### config.mk
export PLATFORM = asap7
export DESIGN_NAME = sobel_mag
export DESIGN_NICKNAME = d
export VERILOG_FILES = /design/src/rtl/sobel_mag.sv
export SDC_FILE = /design/constraint.sdc
export NUM_CORES = 1
export LEC_CHECK = 0
export BUFFER_PORTS_ARGS = -buffer_cell BUFx2_ASAP7_75t_R
export CORE_ASPECT_RATIO = 1.75
export CORE_MARGIN = 2
export CORE_UTILIZATION = 42
export CORNER = BC
export CTS_CLUSTER_DIAMETER = 8
export DETAILED_ROUTE_END_ITERATION = 8
export GPL_ROUTABILITY_DRIVEN = 0
export GPL_TIMING_DRIVEN = 0
export PLACE_DENSITY = 0.7
export RECOVER_POWER = 100
export SLEW_MARGIN = 30
export SYNTH_ARGS = -nofsm -noshare
export SYNTH_HDL_FRONTEND = slang
export SYNTH_SLANG_ARGS = --single-unit
export TNS_END_PERCENT = 20
### constraint.sdc
# times in ps, capacitances in fF
create_clock -name clk -period 570 [get_ports clk]
set_input_delay 114 -clock clk [delete_from_list [all_inputs] [get_ports clk]]
set_output_delay 114 -clock clk [all_outputs]
set_load 3 [all_outputs]
### src/rtl/sobel_mag.sv
// Sobel L1 gradient magnitude normalised to 8 bits; optional pixel-address window via SOBEL_MAG_WINDOW_EN.
// Latency 2 clocks, one pixel per clock, no handshake and no backpressure (always accepts).
module sobel_mag #(
   parameter int STARTADDRESS = 770,
   parameter int ENDADDRESS   = 261758
) (
   input  logic       clk,
   input  logic       reset,
   input  logic       startEn,
   input  logic [8:0] sobelX,
   input  logic [8:0] sobelY,
   output logic [7:0] normalisedMag
);

   logic [9:0] abs_x;
   logic [9:0] abs_y;
   logic [9:0] mag_sum;
   logic [9:0] mag_half;
   logic [9:0] unnormalisedMag;
   logic       gate;
   logic       gate_q;

   // Sign-extend to 10 bits before negating so |-256| = 256 is representable.
   always_comb begin
      abs_x   = sobelX[8] ? (10'd0 - {sobelX[8], sobelX}) : {1'b0, sobelX};
      abs_y   = sobelY[8] ? (10'd0 - {sobelY[8], sobelY}) : {1'b0, sobelY};
      mag_sum = abs_x + abs_y;
   end

`ifdef SOBEL_MAG_WINDOW_EN
   typedef enum logic {
      IDLE,
      RUN
   } state_t;

   localparam logic [17:0] START_A = 18'(STARTADDRESS);
   localparam logic [17:0] END_A   = 18'(ENDADDRESS);

   state_t      state;
   state_t      state_nxt;
   logic [17:0] counter;
   logic [17:0] counter_nxt;

   always_ff @(posedge clk) begin
      if (!reset) begin
         state   <= IDLE;
         counter <= 18'd0;
      end else begin
         state   <= state_nxt;
         counter <= counter_nxt;
      end
   end

   // The counter value in a RUN cycle is the index of the sample presented in that cycle.
   always_comb begin
      state_nxt   = state;
      counter_nxt = counter;
      gate        = 1'b0;
      case (state)
         IDLE: begin
            counter_nxt = 18'd0;
            if (startEn) begin
               state_nxt = RUN;
            end
         end
         RUN: begin
            gate = (counter >= START_A) && (counter <= END_A);
            if (counter == END_A) begin
               state_nxt   = IDLE;
               counter_nxt = 18'd0;
            end else begin
               counter_nxt = counter + 18'd1;
            end
         end
         default: begin
            state_nxt   = IDLE;
            counter_nxt = 18'd0;
         end
      endcase
   end
`else
   logic unused_cfg;

   assign gate       = 1'b1;
   assign unused_cfg = startEn ^ (STARTADDRESS > ENDADDRESS);
`endif

   always_comb begin
      mag_half = unnormalisedMag >> 1;
   end

   // Gate rides alongside its sample so the window edges line up with the pipeline.
   always_ff @(posedge clk) begin
      if (!reset) begin
         unnormalisedMag <= 10'd0;
         gate_q          <= 1'b0;
         normalisedMag   <= 8'd0;
      end else begin
         unnormalisedMag <= mag_sum;
         gate_q          <= gate;
         if (!gate_q) begin
            normalisedMag <= 8'd0;
         end else if (mag_half > 10'd255) begin
            normalisedMag <= 8'hFF;
         end else begin
            normalisedMag <= mag_half[7:0];
         end
      end
   end

endmodule

# == Word-level counts from Yosys, hierarchy flattened ==
# Cells that the tools add are included.
# totals
output_inout_bits,8
input_bits,21
ff_bits,19
# op_classes
n_lt_le_gt_ge,1
add_sub_neg,3
reduce_logical,1
mux,4
# op_table
op,count
10-bit 2-to-1 mux,2
1-bit by 9-bit subtractor with 10-bit output (first input constant),2
10-bit adder,1
9-bit by 8-bit greater-than comparator with 1-bit output (second input constant),1
8-bit 2-to-1 mux,1
2-bit AND reduction,1
1-bit 2-to-1 mux,1

# == Depth between registers and ports, before layout ==
# depth
depth_word,3
mapped_depth,10
mapped_depth_nobuf,9

# == Least setup slack after synthesis ==
# No wires, ideal clock.
# synth_timing
path_type,input -> register
start,input sobelY[8]
end,register unnormalisedMag[7]
setup_time_ps,15.1
t_required_ps,554.9
path_slack_ps,243.5
path_stages,10
t_arrival_ps,311.4
n_path_buf,1
path_cell_list,BUFx2 NAND2x1 XNOR2x2 FAx1 INVx1 FAx1 MAJx2 AO211x2 AND5x1 OR4x1
# synth_between
elab_chain_cells,2
# synth_rtl
item,line,text
"start, declared",11,"input logic [8:0] sobelY,"
10-bit 2-to-1 mux,26,"abs_y = sobelY[8] ? (10'd0 - {sobelY[8], sobelY}) : {1'b0, sobelY};"
10-bit adder,27,mag_sum = abs_x + abs_y;
"end signal, assigned",99,unnormalisedMag <= mag_sum;
"end, declared",19,logic [9:0] unnormalisedMag;
# Every way passes these cells.
# A chain may end at the register's enable or synchronous reset.

# == Final worst setup path ==
# Same ends and word-level chain as after synthesis.

==> flow_summary_export.csv <==
group,metric,value,unit
status,status,"finished clean",
floorplan,initial_utilization,44.3,%
cts,clk_pin_slew_worst_paths,20,ps
cts,clock_path_buffers,2,
worst_hold_path,hold_class,"reg2reg",
synthesis,syn_area,18.0,sq um
floorplan,die_area,113,sq um
worst_setup_path,cp.arrival,337,ps
cts,cts_root_buf,"BUFx2",
sta,worst_slew_pin_slew,37.8,ps
synthesis,yosys.area_share.simple,22.3,%
cts,cts_setup_buffers,0,
global_route,grt_max_degree,11,
worst_setup_path,cp.required,594,ps
global_route,overflow,0,
routing,drt-vias-per-instance,5.16,
cts,cts_hold_buf,0,
worst_setup_path,cp_slowest_stage_delay,30,ps
synthesis,ys_seq_area_share,29.1,%
synthesis,synth-xor-area-share,17.1,%
synthesis,syn_nets,158,
sta,clock_skew,1.75,ps
finish,final_nets,190,
worst_setup_path,cpMaxStageDelayCell,"AND5x1",
floorplan,die_h,12.7,um
routing,drc,0,
cts,cts_buffers,3,
sta,setup_viol,0,
worst_setup_path,cp-start-kind,"input port",
routing,vias,1171,
cts,cts_tree,"built",
floorplan,num_rows,31,
routing,ant_nets,0,
worst_setup_path,critPathKind,"in2reg",
finish,nFillCells,232,
cts,cts_sinks,18,
cts,worstSkewPairLatency,31,ps
synthesis,synthAdderAreaFrac,5.18,%
synthesis,synthFlopType,"DFFHQNx1",
placed_design,port_buffers,27,
finish,diodes,0,
worst_setup_path,end_kind,"register",
global_route,grt_pass1_vias,1176,
finish,area_delta_synth_final,22.1,%
floorplan,fp.dieW,8.95,um
finish,fin_cells,227,
worst_setup_path,critical-path-top-delay-family,"adder cells",
worst_setup_path,path_cells,"BUFx2 -> BUFx2 -> NAND2x1 -> XNOR2x2 -> FAx1 -> INVx1 -> FAx1 -> MAJx2 -> AO211x2 -> AND5x1 -> OR4x1",
sta,fmax,3200,MHz
sta,setup_tns,0,ps
routing,wl_per_cell,1.25,um
placed_design,dp_cells,224,
pwr,power.density,6180,nW/um^2
finish,drive_gt1_share,47.3,%
cts,htree_levels,1,
placed_design,dp_hpwl,268,um
sta,hold_violations,0,
synthesis,ys_warn_count,1,
synthesis,synthArstFlopShare,0,%
synthesis,synth-compound-area-share,20.1,%
global_route,grt_pass1_wl,480,um
sta,slew_violations,0,
sta,fin_crit,313,ps
synthesis,syn_inst,135,
global_route,grt_usage,3.15,%
sta,slew_headroom,88.2,%
routing,drtPass1Iterations,4,
worst_setup_path,cp_num_buf_inv,3,
sta,rsz0062_at_grt,"no",
sta,fin_crit_sh,54.9,%
synthesis,synth_comb_area_leader,"simple AND/OR/NAND/NOR gates",
worst_setup_path,critical_path.max_fanout,10,
pwr,vdd_drop_max,2.16,mV
floorplan,num_io_pins,29,
run,maxCapViolCount,0,
routing,dr.first_iter.drc_count,31,
synthesis,synth_cell_types,31,
pwr,p_leak,13.3,nW
floorplan,core,40.7,sq um
synthesis,avgSynthCellArea,0.133,sq um
cts,cts-resized-gates,0,
routing,routed_wl,283,um
sta,hold_slack,32.3,ps
synthesis,synth_seq_cells,18,
[report_power, final]
group          switching, mW  internal [mW]  total, mW  leakage (nW)
logic                 0.0247         0.0310     0.0557          10.3
clock network         0.0132        0.00721     0.0204         0.130
registers            0.00248         0.0572     0.0597          2.91
[sequential cells by signal (all words and copies together), names as in the netlist]
| name | cells |
|---|---|
| gate_q | 1 |
| unnormalisedMag | 9 |
| normalisedMag | 8 |
[per-layer routing]
metal  track usage (%)  up-vias  wire, um  part of all wire (%)
M1                   -      514         -                     -
M2                5.14      603        86                    30
M3                6.86       42       150                    53
M4                1.94       12        32                    11
M5                1.33        0        13                   4.6
M6                   0        0         0                     0
M7                   0        -         0                     0
[cell usage in the layout (no fill, tap or decap), types with 4 or more instances in the layout]
master	synthesis	layout
AOI21x1	10	10
OA21x2	7	7
NOR2x1	6	6
XNOR2x2	12	12
XOR2x2	5	5
DFFHQNx1	18	18
INVx1	19	19
OR3x1	4	5
AND2x2	9	9
BUFx2	4	34
MAJx2	4	4
[kinds of logic after synthesis]
family                   Yosys count
AND/OR/NAND/NOR                   40
flip-flops                        18
AO/OA/AOI/OAI                     29
adder cells (fa/ha/maj)            6
buffers and inverters             23
XOR/XNOR                          19
[worst paths after layout]
kind                                               startpoint                            end  slack, ps  cells after the start
worst min register to register  unnormalisedMag[6]$_SDFF_PN0_    normalisedMag[5]$_SDFF_PN0_         32                      1
worst max-delay path                                sobelY[8]  unnormalisedMag[7]$_SDFF_PN0_        257                     11
worst max register to register                 gate_q$_DFF_P_    normalisedMag[7]$_SDFF_PN0_        468                      3
worst min-delay path            unnormalisedMag[6]$_SDFF_PN0_    normalisedMag[5]$_SDFF_PN0_         32                      1
[metrics by stage]
step / utilization [%] / power (mW) / setup slack, ps / area (sq um)
after floorplan: - / 0.108 / 244 / 18.0
after global placement: 53.5 / 0.117 / 220 / 21.8
after detailed placement: 53.5 / 0.118 / 217 / 21.8
after CTS: 54.1 / 0.137 / 257 / 22.0
after global routing: 54.1 / 0.141 / 250 / 22.0
final: 54.1 / 0.136 / 257 / 22.0
[synth_stat cells, drive strengths merged, types with 2 or more instances]
cell	instances	area, sq um
OR3	5	0.452
NOR2	6	0.525
NAND2	2	0.175
DFFHQN	18	5.25
AO21	3	0.262
AOI21	10	1.17
FA	2	0.408
AND3	3	0.262
AND2	10	0.933
OR4	3	0.306
OR5	3	0.350
MAJ	4	0.525
AND4	2	0.204
XNOR2	14	2.27
NAND3	2	0.321
XOR2	5	0.802
AO211	2	0.467
INV	19	0.831
OA21	7	0.714
OA211	3	0.350
BUF	4	0.292
AND5	2	0.233
[final cells by class]
type,instances,area [sq um],share of cell area (%)
well taps,62,1.81,8.22
flip-flops and latches,18,5.25,23.9
repair buffers,27,1.97,8.95
clock buffers,3,0.219,0.995
inverters,19,0.831,3.78
plain buffers,4,0.292,1.33
multi-input cells,94,11.6,52.9
Note: power is estimated with default switching activity, not from simulation.
